## config.mk

```make
export PLATFORM = asap7
export DESIGN_NAME = conv_sched
export DESIGN_NICKNAME = d
export VERILOG_FILES = /design/src/rtl/conv_sched_pkg.sv /design/src/rtl/conv_sched_accum.sv /design/src/rtl/conv_sched.sv
export SDC_FILE = /design/constraint.sdc
export NUM_CORES = 1
export LEC_CHECK = 0
export BUFFER_PORTS_ARGS = -buffer_cell BUFx4_ASAP7_75t_R
export CAP_MARGIN = 20
export CORE_MARGIN = 2.5
export CORE_UTILIZATION = 29
export CORNER = TC
export CTS_BUF_LIST = BUFx8_ASAP7_75t_R
export CTS_CLUSTER_SIZE = 10
export DETAILED_ROUTE_END_ITERATION = 10
export GPL_ROUTABILITY_DRIVEN = 0
export GPL_TIMING_DRIVEN = 0
export SYNTH_ARGS = -nofsm -noshare
export SYNTH_HDL_FRONTEND = slang
export SYNTH_HIERARCHICAL = 1
export SYNTH_MINIMUM_KEEP_SIZE = 0
export SYNTH_SLANG_ARGS = --single-unit
```

## constraint.sdc

```tcl
# times in ps, capacitances in fF
create_clock -name clk -period 590 [get_ports clk]
set_input_delay 59 -clock clk [delete_from_list [all_inputs] [get_ports clk]]
set_output_delay 59 -clock clk [all_outputs]
set_load 1 [all_outputs]
```

## src/rtl/conv_sched_pkg.sv

```systemverilog
// Shared sensor package: scheduler state encoding and default parameter values.
package conv_sched_pkg;

  localparam int DEF_WAKE_CYC   = 4;
  localparam int DEF_DISCARD    = 2;
  localparam int DEF_NSAMP_LOG2 = 8;
  localparam int DEF_TIMEOUT    = 1023;

  typedef enum logic [2:0] {
    ST_IDLE,
    ST_WAKE,
    ST_SETTLE,
    ST_ACCUM,
    ST_DONE
  } state_e;

endpackage

```

## src/rtl/conv_sched_accum.sv

```systemverilog
// Sample counter, ones accumulator and inter-pulse watchdog for one conversion.
// Everything is held at zero whenever the scheduler is outside SETTLE/ACCUM.
module conv_accum #(
  parameter int NSAMP_LOG2 = 8,
  parameter int TIMEOUT    = 1023
) (
  input  logic                  clk,
  input  logic                  reset,
  input  logic                  run,          // SETTLE or ACCUM: watchdog active
  input  logic                  accum_en,     // ACCUM: samples are counted
  input  logic                  core_valid,
  input  logic                  core_bit,
  output logic                  last_sample,  // this pulse is the final sample
  output logic                  timeout,      // next cycle is TIMEOUT cycles after the last pulse
  output logic [NSAMP_LOG2:0]   acc_next      // accumulator including the current bit
);

  localparam int WD_W = $clog2(TIMEOUT + 1);

  logic [NSAMP_LOG2-1:0] samp_q, samp_d;
  logic [NSAMP_LOG2:0]   acc_q, acc_d;
  logic [WD_W-1:0]       wd_q, wd_d;

  // Next-state logic for counter, accumulator and watchdog.
  // wd_q counts cycles elapsed since the last core_valid (the pulse cycle is 0).
  always_comb begin
    // NOTE: every variable gets a default before any branch, so no path leaves it unassigned and no latch is inferred.
    samp_d      = samp_q;
    acc_d       = acc_q;
    wd_d        = wd_q;
    acc_next    = acc_q + (NSAMP_LOG2 + 1)'(core_bit);
    last_sample = run && accum_en && core_valid && (samp_q == '1);
    timeout     = run && !core_valid && (wd_q == WD_W'(TIMEOUT - 1));
    if (!run) begin
      samp_d = '0;
      acc_d  = '0;
      wd_d   = '0;
    end else begin
      wd_d = core_valid ? WD_W'(1) : wd_q + WD_W'(1);
      if (accum_en && core_valid) begin
        samp_d = samp_q + NSAMP_LOG2'(1);
        acc_d  = acc_next;
      end
    end
  end

  // State registers with synchronous reset.
  always_ff @(posedge clk) begin
    // NOTE: sequential state uses non-blocking assignments so every flop samples pre-edge values regardless of statement order.
    if (reset) begin
      samp_q <= '0;
      acc_q  <= '0;
      wd_q   <= '0;
    end else begin
      samp_q <= samp_d;
      acc_q  <= acc_d;
      wd_q   <= wd_d;
    end
  end

endmodule

```

## src/rtl/conv_sched.sv

```systemverilog
// Conversion scheduler: arbitrates host/timer requests, sequences the sensor
// core through wake, settle and accumulation, and publishes the ones count.
module conv_sched
  import conv_sched_pkg::*;
#(
  parameter int WAKE_CYC   = DEF_WAKE_CYC,
  parameter int DISCARD    = DEF_DISCARD,
  parameter int NSAMP_LOG2 = DEF_NSAMP_LOG2,
  parameter int TIMEOUT    = DEF_TIMEOUT
) (
  input  logic                clk,
  input  logic                reset,
  input  logic                req_host,
  input  logic                req_tmr,
  input  logic                core_valid,
  input  logic                core_bit,
  output logic                core_rst,
  output logic                busy,
  output logic                done,
  output logic                err,
  output logic                grant_src,
  output logic [NSAMP_LOG2:0] result
);

  // Shared phase counter: wake cycles in WAKE, discarded pulses in SETTLE.
  localparam int PH_MAX = (WAKE_CYC > DISCARD) ? WAKE_CYC : DISCARD;
  localparam int CNT_W  = $clog2(PH_MAX + 1);

  state_e               state_q, state_d;
  logic                 pend_host_q, pend_host_d;
  logic                 pend_tmr_q, pend_tmr_d;
  logic [CNT_W-1:0]     ph_cnt_q, ph_cnt_d;
  logic                 grant_src_q, grant_src_d;
  logic [NSAMP_LOG2:0]  result_q, result_d;
  logic                 busy_q, busy_d;
  logic                 done_q, done_d;
  logic                 err_q, err_d;
  logic                 core_rst_q, core_rst_d;

  logic                 last_sample;
  logic                 timeout;
  logic [NSAMP_LOG2:0]  acc_next;

  conv_accum #(
    .NSAMP_LOG2 (NSAMP_LOG2),
    .TIMEOUT    (TIMEOUT)
  ) u_accum (
    .clk         (clk),
    .reset       (reset),
    .run         ((state_q == ST_SETTLE) || (state_q == ST_ACCUM)),
    .accum_en    (state_q == ST_ACCUM),
    .core_valid  (core_valid),
    .core_bit    (core_bit),
    .last_sample (last_sample),
    .timeout     (timeout),
    .acc_next    (acc_next)
  );

  // Sequencing, arbitration and output decode; outputs follow the next state
  // so they are registered yet aligned with the state they describe.
  always_comb begin
    state_d     = state_q;
    pend_host_d = pend_host_q | req_host;
    pend_tmr_d  = pend_tmr_q | req_tmr;
    ph_cnt_d    = ph_cnt_q;
    grant_src_d = grant_src_q;
    result_d    = result_q;
    err_d       = 1'b0;
    case (state_q)
      ST_IDLE: begin
        // A request arriving in the very cycle its source is granted is served by that grant.
        if (pend_host_q) begin
          grant_src_d = 1'b1;
          pend_host_d = 1'b0;
          ph_cnt_d    = '0;
          state_d     = ST_WAKE;
        end else if (pend_tmr_q) begin
          grant_src_d = 1'b0;
          pend_tmr_d  = 1'b0;
          ph_cnt_d    = '0;
          state_d     = ST_WAKE;
        end
      end
      ST_WAKE: begin
        if (ph_cnt_q == CNT_W'(WAKE_CYC - 1)) begin
          ph_cnt_d = '0;
          state_d  = (DISCARD == 0) ? ST_ACCUM : ST_SETTLE;
        end else begin
          ph_cnt_d = ph_cnt_q + CNT_W'(1);
        end
      end
      ST_SETTLE: begin
        if (timeout) begin
          err_d   = 1'b1;
          state_d = ST_DONE;
        end else if (core_valid) begin
          if (ph_cnt_q == CNT_W'(DISCARD - 1)) begin
            ph_cnt_d = '0;
            state_d  = ST_ACCUM;
          end else begin
            ph_cnt_d = ph_cnt_q + CNT_W'(1);
          end
        end
      end
      ST_ACCUM: begin
        if (timeout) begin
          err_d   = 1'b1;
          state_d = ST_DONE;
        end else if (last_sample) begin
          result_d = acc_next;
          state_d  = ST_DONE;
        end
      end
      ST_DONE: begin
        ph_cnt_d = '0;
        state_d  = ST_IDLE;
      end
      default: state_d = ST_IDLE;
    endcase
    done_d     = (state_d == ST_DONE);
    busy_d     = (state_d != ST_IDLE);
    core_rst_d = (state_d == ST_IDLE) || (state_d == ST_WAKE) || (state_d == ST_DONE);
  end

  // Registered state and outputs; reset parks the core and drops all requests.
  always_ff @(posedge clk) begin
    if (reset) begin
      state_q     <= ST_IDLE;
      pend_host_q <= 1'b0;
      pend_tmr_q  <= 1'b0;
      ph_cnt_q    <= '0;
      grant_src_q <= 1'b0;
      result_q    <= '0;
      busy_q      <= 1'b0;
      done_q      <= 1'b0;
      err_q       <= 1'b0;
      core_rst_q  <= 1'b1;
    end else begin
      state_q     <= state_d;
      pend_host_q <= pend_host_d;
      pend_tmr_q  <= pend_tmr_d;
      ph_cnt_q    <= ph_cnt_d;
      grant_src_q <= grant_src_d;
      result_q    <= result_d;
      busy_q      <= busy_d;
      done_q      <= done_d;
      err_q       <= err_d;
      core_rst_q  <= core_rst_d;
    end
  end

  assign core_rst  = core_rst_q;
  assign busy      = busy_q;
  assign done      = done_q;
  assign err       = err_q;
  assign grant_src = grant_src_q;
  assign result    = result_q;

endmodule

```

Word-level counts from Yosys, hierarchy flattened. Cells that the tools add are included.

Output and inout port bits: 14. Logic and storage cells: 83. Input bits: 6. Bits in registers: 49.

Reductions and logical operators: 22. Equal/unequal tests: 13. Mux-type cells: 25. Add/subtract/negate cells: 4. Bitwise operators: 5.

Operators with widths (number): two-way mux 3 bit (14); one-hot mux 3 bit (4 select lines) (2); adder 10 x 1 -> 10 bit, second input constant (1); equality test 10 bit, second input constant (1); adder 9 x 1 -> 9 bit (1); equality test 3 x 1 -> 1 bit, second input constant (3); equality test 3 x 2 -> 1 bit, second input constant (3); two-way mux 1 bit (9); adder 8 x 1 -> 8 bit, second input constant (1); equality test 8 bit, second input constant (1); equality test 3 bit, second input constant (2); logical AND 1 bit (6); zero test 3 bit (2); OR reduction 2 bit (3); != test 2 bit, second input constant (2); AND reduction 4 bit (1); nonzero test 4 bit (1); adder 3 x 1 -> 3 bit, second input constant (1); logical OR 1 bit (3); != test 3 bit, second input constant (1); inverter 1 bit (3); AND reduction 3 bit (1); nonzero test 3 bit (1); OR reduction 3 bit (1); 4 further kinds (5).

Longest topological paths before layout. Gate-level depths: netlist (run 1).

Word-level depth: 11. Mapped depth: 13. Gate-level depth less buffers: 10.

By module. The synthesis (run 1) kept the hierarchy.

Modules (own cells, without submodules): conv_accum (cells each 149, times used 1, sequential area each 7.873 um2, area an instance 19.654 um2); conv_sched (cells each 127, times used 1, sequential area each 6.124 um2, area an instance 15.732 um2).

Least setup slack after synthesis (run 1). OpenSTA, ideal clock, no wires.

Path kind: register to register. Start: reg state_q[1]. End: reg result_q[7] (netlist: result[7]). Setup time: 20.1 ps. Path buffers: 3. Slack: 192.6 ps. Stages on the path, launching flop included: 14. Arrival time: 377.3 ps. Data required time: 569.9 ps. Period minus slack after synthesis: 397.4 ps. Path through: DFFHQNx1 > INVx5 > AND3x1 > NAND2x1 > BUFx2 > OR3x1 > OR4x1 > INVx1 > INVx1 > OR4x1 > BUFx6f > BUFx12f > NAND2x1 > OA211x2.

Cells in the longest elaborated chain, start to end: 6. Elaborated cells between the ends (all ways): 10. Classes of those cells: eq/ne: 2; bitwise: 1; reduce/logical: 7.

Ends and longest elaborated chain: from (decl) (RTL line conv_sched.sv:29) `state_e state_q, state_d;`; from (signal assigned) (RTL line conv_sched.sv:139) `state_q <= state_d;`; equality test 3 x 2 -> 1 bit (on tied branches) (RTL line conv_sched.sv:50, conv_sched.sv:51); logical OR 1 bit (RTL line conv_sched.sv:50) `.run ((state_q == ST_SETTLE) || (state_q == ST_ACCUM)),`; logical AND 1 bit (*) (3 in series) (RTL line conv_sched_accum.sv:32) `last_sample = run && accum_en && core_valid && (samp_q == '1);`; via last_sample (RTL line conv_sched.sv:40) `logic last_sample;`; AND reduction 3 bit (no line) (*); to (signal assigned) (RTL line conv_sched.sv:144) `result_q <= result_d;`; to (decl) (RTL line conv_sched.sv:34) `logic [NSAMP_LOG2:0] result_q, result_d;`.

The timed path passes the listed nets; every way through them passes the cells marked *. A chain may end at the register's enable or synchronous reset.

Final worst setup path (run 1). Ends and elaborated chain as after synthesis.

==> out/metrics.cfg, run 1 <==
[outcome]
status=complete, no violations

[logic_synthesis]
synth_compound_area_share_pct=15.90
synth_cell_type_count=32
synth-seq-area-share_pct=39.56
synth-adder-area-share_pct=0
ys.warnings.count=33
synth_nets=282
syn_area_um2=35.39
syn_inst=276
synth_xor_area_share_pct=5.892
synthSimpleGateAreaFrac_pct=29.91
avgSynthCellArea_um2=0.1282
synth_comb_area_leader=simple AND/OR/NAND/NOR gates
ys_ff_latch=48

[final_layout]
fillers=567
antenna_cells=0
final_layout_size_suffix_gt1_share_pct=33.33
areaGrowthSynthToFinish_pct=15.04
nets=308

[timing]
rsz0062_at_grt=false
slew_headroom_pct=74.36
hold_violations=0
tns_ps=0
fmax_mhz=2358
fin_crit_sh_pct=71.87
finalClockSkew_ps=2.834
max_slew.worst_pin.slew_ps=82.05
finalWorstSetupSlack_ps=166.0
period_needed_ps=424.0
setup_violations=0
slew_viol_final=0

[die]
pin_count=20
die_h_um=16.05
die_w_um=16.05
core_area_um2=118.4
rows=40
start_util_pct=29.89
die_area_um2=257.5

[detailed_routing]
m4WireLength_um=28
first_pass_iters=2
vias_per_cell=6.042
routed_wl_um=594
drt_iter0_markers=24
wl_m2_um=274
routed-via-count=2314
ant_nets=0
m3WireLength_um=275
wl_per_cell_um=1.551
drc=0

[pwr]
vdd_ir_drop_max_uv=1987
pwr-share-seq_pct=56.2
netSwitchingFraction_pct=23.01
p_int_uw=135.6
p_leak_nw=40.01
p_switching_uw=40.55
comb_power_share_pct=8.1
powerDensity_nw_per_um2=4329
pwr-share-clk_pct=35.7

[clock_network]
cts_buffer_depth=2
htree_levels=2
clock-sinks=48
clkTransAtPathRegs_ps=18
cts_tree=built
cts_resized=0
clkLatencyLatePin_ps=50
ctsHoldBuffers=0
cts_made_buffers=5
cts_setup_buffers=0
cts-root-buf=BUFx8

[grt]
grt_pass1_vias=2196
overflow=0
grt_max_degree=15
grt_pass1_wl_um=1008
grt_usage_pct=2.858

[min_path]
hold_path.class=input port to register

[placed_design]
dp.final_hpwl_um=438.1
placement.io_buffers=19
pre_cts_slack_ps=164.1

[worst_setup_path]
reg2regPathDepth=13
crit_path_end_kind=register
cp_data_required_time_ps=628
startpoint_type=register
cp-startpoint=state_q[1]
cp_max_fo=10
reg2reg_to=result[7]
cp.arrival_ps=462
r2r_start=state_q[1]
endpoint=result[7]
critical_path_class=register to register
r2r_slack_ps=166

[run]
max_cap_violations=0

[state kept, by name, indices dropped and copies added (netlist names), 2 cells and up]
| register | count |
|---|---|
| u_accum/wd_q | 10 |
| ph_cnt_q | 3 |
| u_accum/acc_q | 9 |
| result | 9 |
| state_q | 2 |
| u_accum/samp_q | 8 |
[worst max-delay path, cell delays in order (launching register included)]
cell and delay [ps]:
DFFHQNx1 83, INVx5 23, AND3x1 29, NAND2x1 13
BUFx2 33, OR3x1 41, OR4x1 42, INVx1 13
INVx1 9, OR4x1 39, BUFx6f 26, BUFx12f 21
NAND2x1 9, OA211x2 27
[layout make-up]
| class | count | area, um2 | share of cell area, % |
|---|---|---|---|
| Multi-Input combinational cell | 177 | 18.30 | 44.95 |
| Sequential cell | 48 | 14.00 | 34.38 |
| Tap cell | 80 | 2.333 | 5.731 |
| Timing Repair Buffer | 19 | 1.939 | 4.764 |
| Inverter | 37 | 1.691 | 4.155 |
| Buffer | 14 | 1.400 | 3.438 |
| Clock buffer | 5 | 0.8748 | 2.149 |
| Clock inverter | 3 | 0.1750 | 0.4298 |
[Yosys cell counts (all sizes together)]
cell type	n	area share (%)
BUF	14	4.0
AOI21	2	0.66
AND3	21	5.2
AND2	11	2.9
XNOR2	4	1.8
AND5	4	1.3
AO21	11	2.8
OR4	15	4.4
OR5	3	0.99
OR2	7	1.7
NOR3	1	0.45
NOR2	6	1.5
OAI21	11	3.6
NAND2	28	7.1
DFFHQN	48	40
INV	37	4.8
OR3	16	4.0
OA211	18	5.9
OAI22	1	0.41
NAND3	1	0.45
XOR2	9	4.1
OA21	7	2.0
AOI211	1	0.49
[layout by cell type (no fill, tap or decap), types with 2 or more instances in the layout]
cell and n:
NOR2x1 6, OR4x1 14, BUFx2 8, BUFx4 19, XNOR2x2 4, OAI21x1 11, INVx1 36, AOI21x1 2
BUFx8 5, DFFHQNx1 48, OA211x2 18, NAND2x1 27, OR3x1 16, OR5x1 3, INVx2 2, OR2x2 7
BUFx3 3, AND5x1 4, AND3x1 21, AND2x2 10, OA21x2 7, AO21x1 10, BUFx6f 2, XOR2x2 9
[layer usage]
metal | vias up | GRT usage, % | part of all wire, %
M4 | 16 | 1.021 | 4.7
M3 | 73 | 5.355 | 46
M7 | - | 0 | 0
M2 | 1236 | 6.645 | 46
M5 | 0 | 0.8708 | 2.7
M1 | 989 | - | -
M6 | 0 | 0 | 0
[stage by stage]
step	power, mW	util, %	instance area (um2)	cells	hold WS (ps)
6_report	0.1762	34.38	40.71	383	45.35
5_1_grt	0.1808	34.38	40.71	383	45.21
4_1_cts	0.1777	34.38	40.71	383	44.99
3_5_place_dp	0.1170	33.50	39.66	375	65.06
3_3_place_gp	0.1169	33.50	39.66	375	64.82
2_1_floorplan	0.1137	-	35.39	276	63.25
[how the worst min path moves through the flow]
stage	slack, ps	end	cells past startpoint	startpoint
2_1_floorplan	63	u_accum/samp_q[1]	2	u_accum/samp_q[1]
3_3_place_gp	65	u_accum/samp_q[1]	2	u_accum/samp_q[1]
3_5_place_dp	65	u_accum/samp_q[1]	2	u_accum/samp_q[1]
4_1_cts	45	u_accum/wd_q[0]	2	core_valid
5_1_grt	45	u_accum/wd_q[0]	2	core_valid
6_report	45	u_accum/wd_q[0]	2	core_valid
[power groups by stage]
stage	combinational (mW)	clock, mW	sequential, mW
after floorplan	0.0112	0	0.102
after global placement	0.0143	0	0.103
after detailed placement	0.0144	0	0.103
after CTS	0.0144	0.0641	0.0991
after global routing	0.0152	0.0667	0.0989
final	0.0143	0.0629	0.0991
[cell families (layout without fill, tap and decap cells)]
family                 Yosys count  in the layout
buffers and inverters           51             78
XOR/XNOR                        13             13
AND/OR/NAND/NOR                113            113
flip-flops                      48             48
AO/OA/AOI/OAI                   51             51
Note: power is estimated with default switching activity, not from simulation.
==> run 2, diff against run 1 <==
Clock period 590 ps to 410 ps, I/O delays scaled along.
==> run 2 against run 1 <==
Effect of this change:
- routed wire length is 0.34% lower
- register-to-register slack worse by 140 ps
- largest cell class unchanged
- sequential power is 44% higher
- total power is 45% higher
- hold slack worse by 16 ps
- first-iteration DRC count is 25% higher
- sequential share of layout area is 0.27 points lower
- clock skew hardly changed
- critical path depth is 1 lower
- via count stayed put
- cell count is 0.78% higher
- setup slack worse by 140 ps
==> out/metrics.cfg, run 2 (synthesis results as in run 1) <==
[placed_design]
dp.final_hpwl_um=438.1  ; unchanged
placement.io_buffers=19  ; unchanged
pre_cts_slack_ps=-15.93  ; -180.0 ps
dpl_cell_area_um2=39.66  ; unchanged

[detailed_routing]
drc=0  ; unchanged
wl_per_cell_um=1.534  ; -1.1%
vias_per_cell=5.995  ; -0.78%
wl_m2_um=275  ; +0.36%
routed_wl_um=592  ; -0.34%
m4WireLength_um=26  ; -7.1%
first_pass_iters=2  ; unchanged
m3WireLength_um=273  ; -0.73%
ant_nets=0  ; unchanged
drt_iter0_markers=30  ; +25%
routed-via-count=2314  ; unchanged

[grt]
grt_max_degree=15  ; unchanged
grt_pass1_vias=2211  ; +0.68%
grt_usage_pct=2.868  ; +0.010 points
grt_pass1_wl_um=1013  ; +0.50%
overflow=0  ; unchanged

[clock_network]
cts-root-buf=BUFx8
clkLatencyLatePin_ps=50  ; about the same
clock-sinks=48  ; unchanged
cts_buffer_depth=2  ; unchanged
ctsHoldBuffers=0  ; unchanged
htree_levels=2  ; unchanged
cts_tree=built
cts_made_buffers=5  ; unchanged
clkTransAtPathRegs_ps=17  ; about the same

[final_layout]
final_layout_size_suffix_gt1_share_pct=34.97  ; +1.6 points
nets=311  ; +0.97%
finalInstanceArea_um2=41.07  ; +0.90%
antenna_cells=0  ; unchanged
largest-register=u_accum/wd_q
mostFrequentLayoutCell=DFFHQNx1
largest_register_ffs=10  ; unchanged
areaGrowthSynthToFinish_pct=16.07
fillers=570  ; +0.53%
final_cell_mix=47 x DFFHQNx1, 35 x INVx1, 26 x NAND2x1

[timing]
fmax_mhz=2597  ; +10%
hold_violations=0  ; unchanged
slew_viol_final=0  ; unchanged
setup_violations=0  ; unchanged
max_slew.worst_pin.slew_ps=65.69  ; -16.35 ps
rsz0062_at_grt=false
timing.hold.ws_ps=29.19  ; -16.16 ps
period_needed_ps=385.1  ; -38.95 ps
slew_headroom_pct=79.47  ; +5.1 points
finalClockSkew_ps=2.837  ; +0.003270 ps
finalWorstSetupSlack_ps=24.91  ; -141.0 ps
fin_crit_sh_pct=93.92  ; +22 points

[worst_setup_path]
startpoint_type=register
cp_data_required_time_ps=448  ; -180 ps
cp_max_fo=11  ; +1
cp.arrival_ps=423  ; -39 ps
critical_path_class=register to register
crit_path_end_kind=register
path_cells=INVx5 -> AND3x1 -> NAND2x2 -> OR3x1 -> OR4x1 -> INVx1 -> INVx1 -> OR4x1 -> BUFx6f -> BUFx12f -> NAND2x1 -> OA211x2
max_stage_delay_ps=70  ; -13 ps
cpMaxStageDelayCell=DFFHQNx2

[pwr]
powerDensity_nw_per_um2=6216  ; +44%
vdd_ir_drop_max_uv=2856  ; +44%
p_leak_nw=40.62  ; +1.5%
finalPower_uw=255.3  ; +45%

[run]
max_cap_violations=0  ; unchanged

[min_path]
hold_path.class=input port to register

[die]
core_area_um2=118.4  ; unchanged
start_util_pct=29.89  ; unchanged
die_area_um2=257.5  ; unchanged
die_w_um=16.05  ; unchanged
die_h_um=16.05  ; unchanged
rows=40  ; unchanged
pin_count=20  ; unchanged

[outcome]
status=complete, no violations

==> run 2: cell count changes in the layout (fill, tap and decap cells not counted), sizes merged <==
cell	before	now
BUF	38	41
==> run 2: repair_timing <==
| action | in CTS | in global routing |
|---|---|---|
| pin swaps | 0 | 1 |
| gates resized for setup | 2 | 1 |
| setup buffers | 1 | 3 |
| endpoints found under the setup margin | 9 | 1 |
==> run 2: layout make-up <==
| cell class | count | area, um2 | area share (%) |
|---|---|---|---|
| Clock inverter | 3 | 0.1750 | 0.4260 |
| Clock buffer | 5 | 0.8748 | 2.130 |
| Tap cell | 80 | 2.333 | 5.680 |
| Sequential cell | 48 | 14.01 | 34.11 |
| Timing Repair Buffer | 23 | 2.289 | 5.573 |
| Buffer | 13 | 1.327 | 3.230 |
| Inverter | 37 | 1.706 | 4.153 |
| Multi-Input combinational cell | 177 | 18.36 | 44.69 |
==> run 2: metrics by stage <==
step	util [%]	setup TNS, ps	cells
after floorplan	-	0	276
after detailed placement	33.50	-15.93	375
after global placement	33.50	-15.30	375
after CTS	34.48	0	384
after global routing	34.69	0	386
final	34.69	0	386
==> run 2: final timing paths <==
check | startpoint | to | slack [ps] | cells past startpoint
worst min-delay path | core_valid | u_accum/wd_q[0] | 29 | 2
worst max register to register | state_q[1] | result[7] | 25 | 12
worst max-delay path | state_q[1] | result[7] | 25 | 12
worst min register to register | u_accum/samp_q[1] | u_accum/samp_q[1] | 65 | 2
==> run 2: routing by layer <==
metal / track usage, % / vias to the layer above / part of all wire [%]
M7: 0 / - / 0
M6: 0 / 0 / 0
M5: 0.8708 / 0 / 2.7
M4: 1.021 / 16 / 4.4
M3: 5.355 / 68 / 46
M2: 6.697 / 1235 / 46
M1: - / 995 / -
==> run 2: critical path, delay by kind of cell, from the launching register on <==
kind | cells | cell delay (ps)
and+or+nand+nor | 6 | 186
buffers and inverters | 5 | 85
DFF | 1 | 70
AOI/OAI and AO/OA | 1 | 27
==> run 2: power breakdown <==
group          internal [mW]  switching, mW
registers              0.141        0.00128
clock network         0.0438         0.0466
logic                 0.0114         0.0108
total                  0.197         0.0587
==> run 3, diff against run 2 <==
Settings changed: CORE_MARGIN 2.5 to 2.
==> run 3 against run 2 <==
Effect of this change:
- sequential share of layout area increased by 0.19 points
- clock power shrank 0.9%
- non-clock buffer count shrank 2
- hold slack improved by 0.47 ps
- via count unchanged
- clock skew shrank 0.34 ps
- maximum frequency down 1.2%
- sequential power about the same
- count of clock-buffer cells in the layout did not move
- combinational power shrank 5%
- core utilization down 0.20 points
- largest power group unchanged
- first-iteration DRC count grew 77%
==> out/metrics.cfg, run 3 (synthesis results as in run 1) <==
[final_layout]
multi_input_area_um2=18.30  ; -0.32%
fillers=569  ; -0.18%
layout.cells.non_filler=384  ; -0.52%
nets=309  ; -0.64%
largest_register_ffs=10  ; unchanged
final_layout_size_suffix_gt1_share_pct=34.21  ; -0.76 points
areaGrowthSynthToFinish_pct=15.41
largest-register=u_accum/wd_q
final_cell_mix=47 x DFFHQNx1, 35 x INVx1, 27 x NAND2x1
finalInstanceArea_um2=40.84  ; -0.57%
fin_util_pct=34.50  ; -0.20 points
regArea_um2=14.01  ; unchanged
antenna_cells=0  ; unchanged
mostFrequentLayoutCell=DFFHQNx1

[timing]
period_needed_ps=389.8  ; +4.727 ps
slew_headroom_pct=74.86  ; -4.6 points
max_slew.worst_pin.slew_ps=80.44  ; +14.75 ps
rsz0062_at_grt=false
slew_viol_final=0  ; unchanged
finalClockSkew_ps=2.499  ; -0.3380 ps
setup_violations=0  ; unchanged
fin_crit_sh_pct=95.08  ; +1.2 points
fmax_mhz=2565  ; -1.2%
hold_violations=0  ; unchanged

[detailed_routing]
m4WireLength_um=29  ; +12%
wl_per_cell_um=1.513  ; -1.3%
ant_nets=0  ; unchanged
wl_m2_um=264  ; -4.0%
drc=0  ; unchanged
routed_wl_um=581  ; -1.9%
first_pass_iters=2  ; unchanged
routed-via-count=2314  ; unchanged
vias_per_cell=6.026  ; +0.52%
drt_iter0_markers=53  ; +77%
m3WireLength_um=275  ; +0.73%

[min_path]
hold_path.class=input port to register

[outcome]
status=complete, no violations

[worst_setup_path]
crit_path_end_kind=register
r2r_slack_ps=20  ; -5 ps
cp.arrival_ps=428  ; +4 ps
critical_path_class=register to register
cp_max_fo=11  ; unchanged
startpoint_type=register
cp_data_required_time_ps=448  ; about the same

[grt]
grt_usage_pct=3.114  ; +0.25 points
grt_max_degree=15  ; unchanged
overflow=0  ; unchanged
grt_pass1_wl_um=947  ; -6.5%
grt_pass1_vias=2092  ; -5.4%

[placed_design]
placement.io_buffers=19  ; unchanged
numPlacedInstances=375  ; unchanged
dp.final_hpwl_um=434.6  ; -0.80%
dpl_cell_area_um2=39.66  ; unchanged

[clock_network]
cts_tree=built
clkLatencyLatePin_ps=49  ; about the same
htree_levels=2  ; unchanged
clkTransAtPathRegs_ps=17  ; about the same
cts_made_buffers=5  ; unchanged
cts-root-buf=BUFx8
cts_buffer_depth=2  ; unchanged
clock-sinks=48  ; unchanged
ctsHoldBuffers=0  ; unchanged

[pwr]
powerDensity_nw_per_um2=6205  ; -0.18%
finalPower_uw=253.4  ; -0.75%
vdd_ir_drop_max_uv=2594  ; -9.2%
p_leak_nw=40.29  ; -0.82%

[die]
start_util_pct=29.89  ; unchanged
die_w_um=15.05  ; -6.2%
rows=40  ; unchanged
die_area_um2=226.4  ; -12%
pin_count=20  ; unchanged
die_h_um=15.05  ; -6.2%
core_area_um2=118.4  ; unchanged

[run]
max_cap_violations=0  ; unchanged

==> run 3: path summary, 6_finish.rpt <==
| kind | startpoint | to | cells past startpoint |
|---|---|---|---|
| worst max register to register | state_q[1] | result[7] | 12 |
| worst max-delay path | state_q[1] | result[7] | 12 |
| worst min-delay path | core_valid | u_accum/wd_q[0] | 2 |
| worst min register to register | u_accum/samp_q[1] | u_accum/samp_q[1] | 2 |
==> run 3: timing repair <==
item | in CTS | in global routing
gates resized for setup | 2 | 0
pin swaps | 0 | 1
setup buffers | 1 | 1
setup endpoints to repair | 1 | 1
==> run 3: area by class of cell <==
cell class,count,share of cell area [%]
plain buffers,13,3.249
multi-input cells,177,44.81
repair buffers,21,5.177
clock buffers,5,2.142
well taps,80,5.712
flip-flops and latches,48,34.31
inverters,37,4.177
clock inverters,3,0.4284
==> run 3: worst max-delay path: stages, from the launching register on <==
cell and delay (ps):
DFFHQNx2 70, INVx5 17, AND3x1 28, NAND2x1 31, OR3x1 45, OR4x1 41
INVx1 13, INVx1 9, OR4x1 38, BUFx6f 25, BUFx12f 22, NAND2x1 9
OA211x2 27
==> run 3: power by group <==
part / total, mW / internal (mW) / switching [mW]
logic: 0.0211 / 0.0105 / 0.0106
registers: 0.143 / 0.141 / 0.00130
clock network: 0.0895 / 0.0438 / 0.0458
==> run 3: stage by stage <==
stage,TNS [ps],hold WS (ps),setup slack [ps]
2_1_floorplan,0,51.68,12.57
3_3_place_gp,-15.38,64.83,-15.38
3_5_place_dp,-12.83,66.78,-12.83
4_1_cts,0,28.58,7.564
5_1_grt,0,28.69,5.389
6_report,0,29.66,20.18
==> run 3: layer usage <==
layer	part of all wire [%]	GRT usage, %	vias to the layer above
M2	45	7.299	1224
M7	0	0	-
M6	0	0	0
M1	-	-	991
M3	47	5.797	81
M5	2.1	0.8812	0
M4	5.0	1.224	18
